--- src/rtl/vga_timing_pkg.sv ---
// -----------------------------------------------------------------------------
// vga_timing_pkg
// Shared timing constants and types for the VGA scan controller.
//   - Default 640x480@60 timing (pixels / lines), with line and frame totals
//   - rgb_t: packed 24-bit colour, red in the top byte
//   - Default background colour for active pixels with no renderer hit
// -----------------------------------------------------------------------------
package vga_timing_pkg;

    // Counter width used for Q_X/Q_Y; wide enough for both 800 and 525.
    localparam int CNT_W = 10;

    localparam int DEF_H_ACTIVE = 640;
    localparam int DEF_H_FP     = 16;
    localparam int DEF_H_SYNC   = 96;
    localparam int DEF_H_BP     = 48;
    localparam int DEF_V_ACTIVE = 480;
    localparam int DEF_V_FP     = 10;
    localparam int DEF_V_SYNC   = 2;
    localparam int DEF_V_BP     = 33;

    localparam int DEF_H_TOT = DEF_H_ACTIVE + DEF_H_FP + DEF_H_SYNC + DEF_H_BP;
    localparam int DEF_V_TOT = DEF_V_ACTIVE + DEF_V_FP + DEF_V_SYNC + DEF_V_BP;

    typedef struct packed {
        logic [7:0] r;
        logic [7:0] g;
        logic [7:0] b;
    } rgb_t;

    localparam rgb_t DEF_BG_COLOR = 24'h000040;

endpackage

--- src/rtl/vga_delay_line.sv ---
// -----------------------------------------------------------------------------
// vga_delay_line
// D-stage shift register advanced only when en is high. D=0 degenerates to a
// plain wire so a zero-latency renderer adds no register stage.
// Ports:
//   clk    in   system clock
//   rst_n  in   synchronous active-low reset (stages load RST_VAL)
//   en     in   advance enable (pixel clock enable)
//   din    in   W-bit input
//   dout   out  W-bit input delayed by D enabled cycles
// -----------------------------------------------------------------------------
module vga_delay_line #(
    parameter int           W       = 1,
    parameter int           D       = 0,
    parameter logic [W-1:0] RST_VAL = '0
) (
    input  logic         clk,
    input  logic         rst_n,
    input  logic         en,
    input  logic [W-1:0] din,
    output logic [W-1:0] dout
);

    generate
        if (D == 0) begin : g_wire
            // Clock, reset and enable are not needed when there is no stage.
            logic unused_ctrl;
            assign unused_ctrl = &{1'b0, clk, rst_n, en};
            assign dout = din;
        end else begin : g_pipe
            logic [W-1:0] stage [D];

            // NOTE: every stage is reset, not just the output, so no stale
            // sync/active value from before reset can ever reach the pins.
            always_ff @(posedge clk) begin
                if (!rst_n) begin
                    for (int i = 0; i < D; i++) stage[i] <= RST_VAL;
                end else if (en) begin
                    stage[0] <= din;
                    for (int i = 1; i < D; i++) stage[i] <= stage[i-1];
                end
            end

            assign dout = stage[D-1];
        end
    endgenerate

endmodule

--- src/rtl/vga_scan_ctrl.sv ---
// -----------------------------------------------------------------------------
// vga_scan_ctrl
// VGA timing generator and registered pixel output stage. Drives the current
// scan position to the renderers and registers their colour response together
// with sync/blank, all delayed by the same PIPE_LAT+1 pixel ticks.
// Ports:
//   clk          in   system clock
//   rst_n        in   synchronous active-low reset
//   pix_ce       in   pixel clock enable, one clk pulse per pixel
//   Q_X, Q_Y     out  horizontal / vertical counters to the renderer
//   R, G, B      in   renderer colour (valid PIPE_LAT ticks after Q_X/Q_Y)
//   visible      in   renderer hit flag (ignored outside the active area)
//   vga_r/g/b    out  registered colour to the DAC
//   vga_hs/vs    out  registered syncs, active low
//   vga_blank_n  out  high while an active-area pixel is on the pins
//   frame_start  out  one-clk pulse after the counters wrap to (0,0)
// -----------------------------------------------------------------------------
module vga_scan_ctrl
    import vga_timing_pkg::*;
#(
    parameter int   H_ACTIVE = DEF_H_ACTIVE,
    parameter int   H_FP     = DEF_H_FP,
    parameter int   H_SYNC   = DEF_H_SYNC,
    parameter int   H_BP     = DEF_H_BP,
    parameter int   V_ACTIVE = DEF_V_ACTIVE,
    parameter int   V_FP     = DEF_V_FP,
    parameter int   V_SYNC   = DEF_V_SYNC,
    parameter int   V_BP     = DEF_V_BP,
    parameter int   PIPE_LAT = 0,
    parameter rgb_t BG_COLOR = DEF_BG_COLOR
) (
    input  logic             clk,
    input  logic             rst_n,
    input  logic             pix_ce,
    output logic [CNT_W-1:0] Q_X,
    output logic [CNT_W-1:0] Q_Y,
    input  logic [7:0]       R,
    input  logic [7:0]       G,
    input  logic [7:0]       B,
    input  logic             visible,
    output logic [7:0]       vga_r,
    output logic [7:0]       vga_g,
    output logic [7:0]       vga_b,
    output logic             vga_hs,
    output logic             vga_vs,
    output logic             vga_blank_n,
    output logic             frame_start
);

    localparam int H_TOT = H_ACTIVE + H_FP + H_SYNC + H_BP;
    localparam int V_TOT = V_ACTIVE + V_FP + V_SYNC + V_BP;

    localparam logic [CNT_W-1:0] H_LAST   = CNT_W'(H_TOT - 1);
    localparam logic [CNT_W-1:0] V_LAST   = CNT_W'(V_TOT - 1);
    localparam logic [CNT_W-1:0] H_ACT    = CNT_W'(H_ACTIVE);
    localparam logic [CNT_W-1:0] V_ACT    = CNT_W'(V_ACTIVE);
    localparam logic [CNT_W-1:0] HS_FIRST = CNT_W'(H_ACTIVE + H_FP);
    localparam logic [CNT_W-1:0] HS_LAST  = CNT_W'(H_ACTIVE + H_FP + H_SYNC - 1);
    localparam logic [CNT_W-1:0] VS_FIRST = CNT_W'(V_ACTIVE + V_FP);
    localparam logic [CNT_W-1:0] VS_LAST  = CNT_W'(V_ACTIVE + V_FP + V_SYNC - 1);

    logic [CNT_W-1:0] h_cnt;
    logic [CNT_W-1:0] v_cnt;
    logic             h_wrap;
    logic             v_wrap;

    assign h_wrap = (h_cnt == H_LAST);
    assign v_wrap = (v_cnt == V_LAST);

    // NOTE: state registers use non-blocking assignments so every flop samples
    // the pre-edge values of the others, independent of statement order.
    always_ff @(posedge clk) begin
        if (!rst_n) begin
            h_cnt <= '0;
            v_cnt <= '0;
        end else if (pix_ce) begin
            if (h_wrap) begin
                h_cnt <= '0;
                v_cnt <= v_wrap ? '0 : v_cnt + CNT_W'(1);
            end else begin
                h_cnt <= h_cnt + CNT_W'(1);
            end
        end
    end

    assign Q_X = h_cnt;
    assign Q_Y = v_cnt;

    // Position decode for the current counter value.
    logic active;
    logic hs_raw;
    logic vs_raw;

    assign active = (h_cnt < H_ACT) && (v_cnt < V_ACT);
    assign hs_raw = !((h_cnt >= HS_FIRST) && (h_cnt <= HS_LAST));
    assign vs_raw = !((v_cnt >= VS_FIRST) && (v_cnt <= VS_LAST));

    // Delay decode by the renderer latency so it lines up with R/G/B/visible.
    // Reset value is "inactive, syncs high".
    logic d_active;
    logic d_hs;
    logic d_vs;

    vga_delay_line #(
        .W       (3),
        .D       (PIPE_LAT),
        .RST_VAL (3'b011)
    ) u_align (
        .clk   (clk),
        .rst_n (rst_n),
        .en    (pix_ce),
        .din   ({active, hs_raw, vs_raw}),
        .dout  ({d_active, d_hs, d_vs})
    );

    // NOTE: the default assignment first keeps this combinational block free
    // of inferred latches on any path through the ifs.
    rgb_t pix_rgb;
    always_comb begin
        pix_rgb = '0;
        if (d_active) begin
            pix_rgb = visible ? rgb_t'{r: R, g: G, b: B} : BG_COLOR;
        end
    end

    rgb_t out_rgb;
    always_ff @(posedge clk) begin
        if (!rst_n) begin
            out_rgb     <= '0;
            vga_hs      <= 1'b1;
            vga_vs      <= 1'b1;
            vga_blank_n <= 1'b0;
        end else if (pix_ce) begin
            out_rgb     <= pix_rgb;
            vga_hs      <= d_hs;
            vga_vs      <= d_vs;
            vga_blank_n <= d_active;
        end
    end

    assign vga_r = out_rgb.r;
    assign vga_g = out_rgb.g;
    assign vga_b = out_rgb.b;

    // Updated every clk (not gated by pix_ce) so the pulse is exactly one clk
    // wide. Only a real wrap sets it, so the (0,0) after reset never does.
    always_ff @(posedge clk) begin
        if (!rst_n) begin
            frame_start <= 1'b0;
        end else begin
            frame_start <= pix_ce && h_wrap && v_wrap;
        end
    end

endmodule
--- config.mk ---
export PLATFORM = ihp-sg13g2
export DESIGN_NAME = vga_scan_ctrl
export DESIGN_NICKNAME = d
export VERILOG_FILES = /design/src/rtl/vga_timing_pkg.sv /design/src/rtl/vga_delay_line.sv /design/src/rtl/vga_scan_ctrl.sv
export SDC_FILE = /design/constraint.sdc
export NUM_CORES = 1
export LEC_CHECK = 0
export ABC_AREA = 1
export BUFFER_PORTS_ARGS = -buffer_cell sg13g2_buf_4
export CAP_MARGIN = 5
export CORE_ASPECT_RATIO = 0.8
export CORE_UTILIZATION = 51
export DETAILED_ROUTE_END_ITERATION = 10
export HOLD_SLACK_MARGIN = 0.03
export MAX_ROUTING_LAYER = Metal4
export PLACE_DENSITY = 0.81
export SLEW_MARGIN = 0
export SYNTH_ARGS = -nofsm -noshare
export SYNTH_HDL_FRONTEND = slang
export SYNTH_HIERARCHICAL = 1
export SYNTH_SLANG_ARGS = --single-unit
--- constraint.sdc ---
create_clock -name clk -period 1.3 [get_ports clk]
set_input_delay 0.26 -clock clk [delete_from_list [all_inputs] [get_ports clk]]
set_output_delay 0.26 -clock clk [all_outputs]
set_load 0.1 [all_outputs]
==> results of run 1 <==
-- metal layers --
layer   track usage (%)  up-vias
Metal2             18.0      853
Metal3             12.9       17
Metal4                0        0
Metal1                -     1072
Metal5                -        -
-- worst paths after layout --
check	slack, ps	depth (start not counted)	to
setup reg to reg	100	9	vga_r[7]$_SDFFE_PN0P_
hold / removal	210	3	Q_Y[1]$_SDFFE_PN0P_
setup / recovery	100	9	vga_r[7]$_SDFFE_PN0P_
hold reg to reg	290	2	vga_hs$_SDFFE_PN1P_
-- registers in the layout, summed over array words and instances (netlist names) --
signal / cells
vga_b: 8
frame_start: 1
Q_X: 10
vga_vs: 1
vga_blank_n: 1
vga_r: 8
vga_g: 8
vga_hs: 1
Q_Y: 10
-- where the power goes --
group          switching, mW  total [mW]  internal [mW]
registers             0.0158        2.05           2.03
clock network          0.333       0.649          0.315
logic                  0.210       0.311          0.102
total                  0.559        3.01           2.45
-- cell usage in the layout (no fill, tap or decap) --
cell type  Yosys  routed
a21oi_1        9       9
a22oi_1       23      23
and3_1         1       1
buf_1          9      20
buf_2          2       2
buf_4          0      84
buf_8          1       1
dfrbpq_1      48      34
dfrbpq_2       0      14
inv_1         26      26
inv_2          1       1
nand2_1       21      21
nand2_2        3       3
nand2b_1       1       1
nand3_1       10      10
nand4_1        1       1
nor2_1        42      42
nor2_2         5       5
nor2b_1        7       7
nor2b_2        3       3
nor3_1        14      14
nor3_2         5       5
nor4_1         3       3
o21ai_1        7       7
tiehi          1      48
xnor2_1        1       1
-- synthesized netlist by cell type, drive strengths merged --
library cell	number	area [µm²]
a22oi	23	250
nor2b	10	102
nor4	3	32.7
inv	27	149
tiehi	1	7.26
nand2b	1	9.07
nand3	10	90.7
o21ai	7	63.5
nor2	47	359
and3	1	12.7
xnor2	1	14.5
nand2	24	185
dfrbpq	48	2350
nand4	1	10.9
a21oi	9	81.6
nor3	19	209
buf	12	107
-- worst max-delay path, stage by stage, from the launching register on --
cell      delay, ps
dfrbpq_2        210
inv_1            50
nor3_1           50
nor4_1          160
nand2_1         120
nor2_1          110
buf_8           110
buf_1           110
a22oi_1          80
nor2_1           70
-- cell families after synthesis --
logic type | after synthesis | share of synthesized area [%]
AND/OR/NAND/NOR | 116 | 25.1
flip-flops | 48 | 58.3
buffers and inverters | 39 | 6.34
other | 1 | 0.180
AO/OA/AOI/OAI | 39 | 9.78
XOR/XNOR | 1 | 0.360
-- area by class of cell --
| type | count | area (µm²) |
|---|---|---|
| Clock buffer | 16 | 181 |
| Fill cell | 338 | 1770 |
| Inverter | 27 | 149 |
| Multi-Input combinational cell | 156 | 1420 |
| Sequential cell | 48 | 2380 |
| Tie cell | 48 | 348 |
| Timing Repair Buffer | 91 | 1220 |
==> impl_results.md, run 1 <==
* Syn_area_per_cell at around 17 µm²
* CTS resizes at 0
* GRT Overall Usage at 10.6%
* Final setup fails at 0
* Post-route clock period utilization at 92.3%
* Die area at between 15000 and 20000 µm²
* IO Pins at 76
* Die Width at about 130 µm
* YS warnings at 4
* Iter 0 DRT Violations at 97
* Setup crit end kind: register
* Distinct cells, synth at 24
* Pre-CTS WS at 87.3 ps
* Worst-path fanout max at 8
* RSZ-0062 raised after global routing: no
* Routed WL at 8.10 mm
* Placed insts at 370
* WL per Instance at 21.0 µm
* Max layer used: Metal4
* Max IR drop VDD at 7.40 mV
* Clock Sinks at 48
* Fmax at 0.834 GHz
* H-tree Lvls at 3
* Fin util at about 76%
* Clock transition at path regs at 50 ps
* WL Metal4 at about 90 µm
* CP startpoint: Q_X[9]$_SDFFE_PN0P_
* DP Area at 5520 µm²
* Leak pwr at 149 nW
* Ratio of cells with drive above 1 in the final layout at between 30 and 40%
* First-pass GRT wire length at about 13 mm
* Setup TNS at 0 ps
* Placer Congestion at 0.578
* Layout area overhead at 41.3%
* Drt pass-1 iters at 4
* Largest net degree at the start of global routing at 9
* Non-Filler Instances at 386
* #FFs+latches synth at 48
* Max-fanout violation count at 0
* Normalized max-slew margin at 90.3%
* Vias in the first global route at around 2100
* Rows at 20
* # Taps at 0
* Worst Path Arrival at 1310 ps
* Final worst slack at 100 ps
* Req. time, crit path at 1410 ps
* Ant diodes at 0
* Hpwl dp at roughly 6.7 mm
* Final layout net count at around 400
* Syn Inst Count at 244
* CP Class: reg -> reg
* Fin crit period at 1200 ps
* HP Start: rst_n
* DR vias at 1942
* MaxCap Viol Count at 0
* Input/output buffers at 75
* Post-CTS Hold Fix Bufs at 0
* Antenna violations before repair at 0
* Seq/Total Area, Yosys at between 50 and 60%
* Status: finished, final reports clean
* Vias/cell at 5.03
* DRC violations left at 0
* Metal2 wire length at 3.96 mm
* CTS tree: built
* Starting Density at approximately 54%
* Design Area, Final at 5700 µm²
* RR Startpoint: Q_X[9]$_SDFFE_PN0P_
* Final Hold Viols at 0
* Clk root buf: buf_4
* Fin Hold WS at 209 ps
* Die Height at 115 µm
* Pins Over Slew Limit at 0
* Mapped cell area at a little over 4000 µm²
* Worst slew pin tran at 244 ps
* Hold WC Path Type: in -> reg
* Core area at 7480 µm²
* Worst skew pair latency at 240 ps
* Pwr per Cell Area at 527 nW/µm²
* Final Power at 3.01 mW
* Routed Antenna Nets at 0
* Fin Clk Skew at 9.01 ps
* Setup crit start kind: register
* Num CTS Buffers at 9
* Clock buffer depth at 2
* Post-CTS setup buffers at 0
* Grt ovf at 0
* WL Metal3 at just over 4 mm
(Power assumes the default switching activity.)
==> run 2: changes to the inputs <==
- CORE_UTILIZATION: 51 -> 45
- PLACE_DENSITY: 0.81 -> 0.72
==> run 2 against run 1 <==
Compared with the run above: cell count up 0.26%; hold slack improved by 1.9 ps; clock-buffer cell count shrank 1; maximum frequency is 6.2% higher; setup slack improved by 70 ps; wire length is 0.17% lower; combinational power barely moved; core utilization decreased by 11 points; sequential share of layout area decreased by 0.28 points; via count increased by 2.1%; sequential power about the same; total power decreased by 0.84%; critical path type unchanged.
==> impl_results.md, run 2 (same netlist as run 1, synthesis figures left out) <==
* Stages on worst setup path at 9 (unchanged)
* Setup crit end kind: register
* Drt pass-1 iters at 4 (unchanged)
* Status: finished, final reports clean
* Num CTS Buffers at 9 (unchanged)
* # Taps at 0 (unchanged)
* Pwr per Cell Area at 519 nW/µm² (-1.5%)
* Clock transition at path regs at 50 ps (about the same)
* MaxCap Viol Count at 0 (unchanged)
* Iter 0 DRT Violations at 75 (-23%)
* Commonest non-fill, non-tap cells in the layout: buf_4, tiehi, nor2_1
* Fin Clk Skew at 4.61 ps (-4.40 ps)
* Non-Filler Instances at 387 (+0.26%)
* Metal2 wire length at 4.08 mm (+3.0%)
* Ant diodes at 0 (unchanged)
* Vias in the first global route at 2120 (+0.43%)
* Fin crit period at 1130 ps (-70.3 ps)
* WL per Instance at 20.9 µm (-0.43%)
* CP Class: reg -> reg
* Fillers at 466 (+38%)
* Layout area overhead at 42.2%
* Final setup fails at 0 (unchanged)
* Routed Antenna Nets at 0 (unchanged)
* Input/output buffers at 75 (unchanged)
* Starting Density at 46.0% (-8.0 points)
* Req. time, crit path at 1410 ps (about the same)
* Worst path slowest cell: dfrbpq_2
* Worst Path Arrival at 1230 ps (-80 ps)
* Setup TNS at 0 ps (unchanged)
* Die Width at 141 µm (+4.8%)
* Fmax at 0.886 GHz (+6.2%)
* WL Metal4 at 128 µm (+44%)
* GRT Overall Usage at 9.61% (-0.94 points)
* Clk root buf: buf_4
* H-tree Lvls at 3 (unchanged)
* DRC violations left at 0 (unchanged)
* Crit-path max cell delay at 210 ps (about the same)
* Hpwl dp at 6.65 mm (-1.0%)
* Critical-path cell list: inv_1, nor3_1, nor4_2, nand2_2, nor2_2, buf_4, buf_4, a22oi_1, nor2_1
* IO Pins at 76 (unchanged)
* Vias/cell at 5.12 (+1.8%)
* Largest net degree at the start of global routing at 9 (unchanged)
* CP startpoint: Q_X[9]$_SDFFE_PN0P_
* Worst skew pair latency at 230 ps (about the same)
* Setup crit start kind: register
* Final layout net count at 411 (+0.49%)
* WL Metal3 at 3.88 mm (-4.2%)
* Worst-path fanout max at 8 (unchanged)
* Commonest non-fill, non-tap cell in the layout: buf_4
* Sequential Area at 2380 µm² (unchanged)
* Hold depth at 3 (unchanged)
* Placer Congestion at 0.583 (+0.81%)
* Post-CTS Hold Fix Bufs at 0 (unchanged)
* CTS tree: built
* Antenna violations before repair at 0 (unchanged)
* Placed insts at 371 (+0.27%)
* Leak pwr at 221 nW (+49%)
* Routed WL at 8.09 mm (-0.17%)
* DR vias at 1982 (+2.1%)
* RR Startpoint: Q_X[9]$_SDFFE_PN0P_
* RSZ-0062 raised after global routing: no
* Most used cell, CP: buf_4
* Area of the multi-input gates at 1440 µm² (+1.3%)
* Clock buffer depth at 2 (unchanged)
* HP Start: rst_n
* Max-fanout violation count at 0 (unchanged)
* Hold WC Path Type: in -> reg
* Die Height at 120 µm (+4.5%)
* Worst R2R Path Depth at 9 (unchanged)
* First-pass GRT wire length at 13.1 mm (+2.1%)
* Worst slew pin tran at 228 ps (-15.7 ps)
* Normalized max-slew margin at 90.9% (+0.63 points)
* Ratio of cells with drive above 1 in the final layout at 32.0% (+1.5 points)
* Clock Sinks at 48 (unchanged)
* Die area at 16900 µm² (+9.5%)
* Max IR drop VDD at 7.35 mV (-0.63%)
* Final Hold Viols at 0 (unchanged)
* Final Power at 2.98 mW (-0.84%)
* Critical path buffer and inverter count at 3 (unchanged)
* Rows at 22 (+10%)
* Pins Over Slew Limit at 0 (unchanged)
* Grt ovf at 0 (unchanged)
* Core area at 8780 µm² (+17%)
* CP delay by family, top: simple AND/OR/NAND/NOR gates
* Post-route clock period utilization at 86.9% (-5.4 points)
run 2: cell types whose count changed in the layout (fill, tap and decap cells not counted):
cell,change
nor4_1,-1
nor4_2,+1
nand2_1,-1
buf_4,+4
buf_8,-1
nor2_2,+1
nand2_2,+1
buf_1,-2
nor2_1,-1
run 2: what timing repair did:
item,CTS,global route
setup endpoints to repair,0,21
setup buffers,0,1
resized for setup,0,4
run 2: area by class of cell:
type                            count  area share [%]
Multi-Input combinational cell    156            25.1
Sequential cell                    48            41.4
Tie cell                           48            6.07
Timing Repair Buffer               93            21.8
Inverter                           27            2.59
Clock buffer                       15            3.04
run 2: worst reg2reg max path, delay by kind of cell, from the launching register on:
kind | cells | stage delay (ps)
buffers and inverters | 3 | 300
AOI/OAI and AO/OA | 1 | 70
DFF | 1 | 210
and+or+nand+nor | 5 | 440
run 2: report_power, final:
| group | internal (mW) | switching [mW] |
|---|---|---|
| Sequential | 2.03 | 0.0155 |
| Combinational | 0.103 | 0.208 |
| Clock | 0.306 | 0.316 |
run 2: metrics by stage:
step / area [µm²] / util, % / hold slack, ps / setup slack, ps
6_report: 5740 / 65.4 / 211 / 171
5_1_grt: 5740 / 65.4 / 193 / 29.6
4_1_cts: 5710 / 65.0 / 198 / 14.2
3_5_place_dp: 5530 / 63.0 / 292 / 39.0
3_3_place_gp: 5530 / 63.0 / 287 / 52.4
2_1_floorplan: 4400 / - / 346 / 4.51
run 2: worst paths after layout:
check | endpoint | slack, ps
max | vga_b[2]$_SDFFE_PN0P_ | 170
min | Q_X[0]$_SDFFE_PN0P_ | 210
max reg2reg | vga_b[2]$_SDFFE_PN0P_ | 170
min reg2reg | vga_hs$_SDFFE_PN1P_ | 310
run 2: metal layers:
metal | GRT usage (%) | up-vias | share of wire [%]
Metal1 | - | 1082 | -
Metal2 | 16.7 | 870 | 50
Metal3 | 11.4 | 30 | 48
Metal4 | 0.0561 | 0 | 1.6
Metal5 | - | - | 0
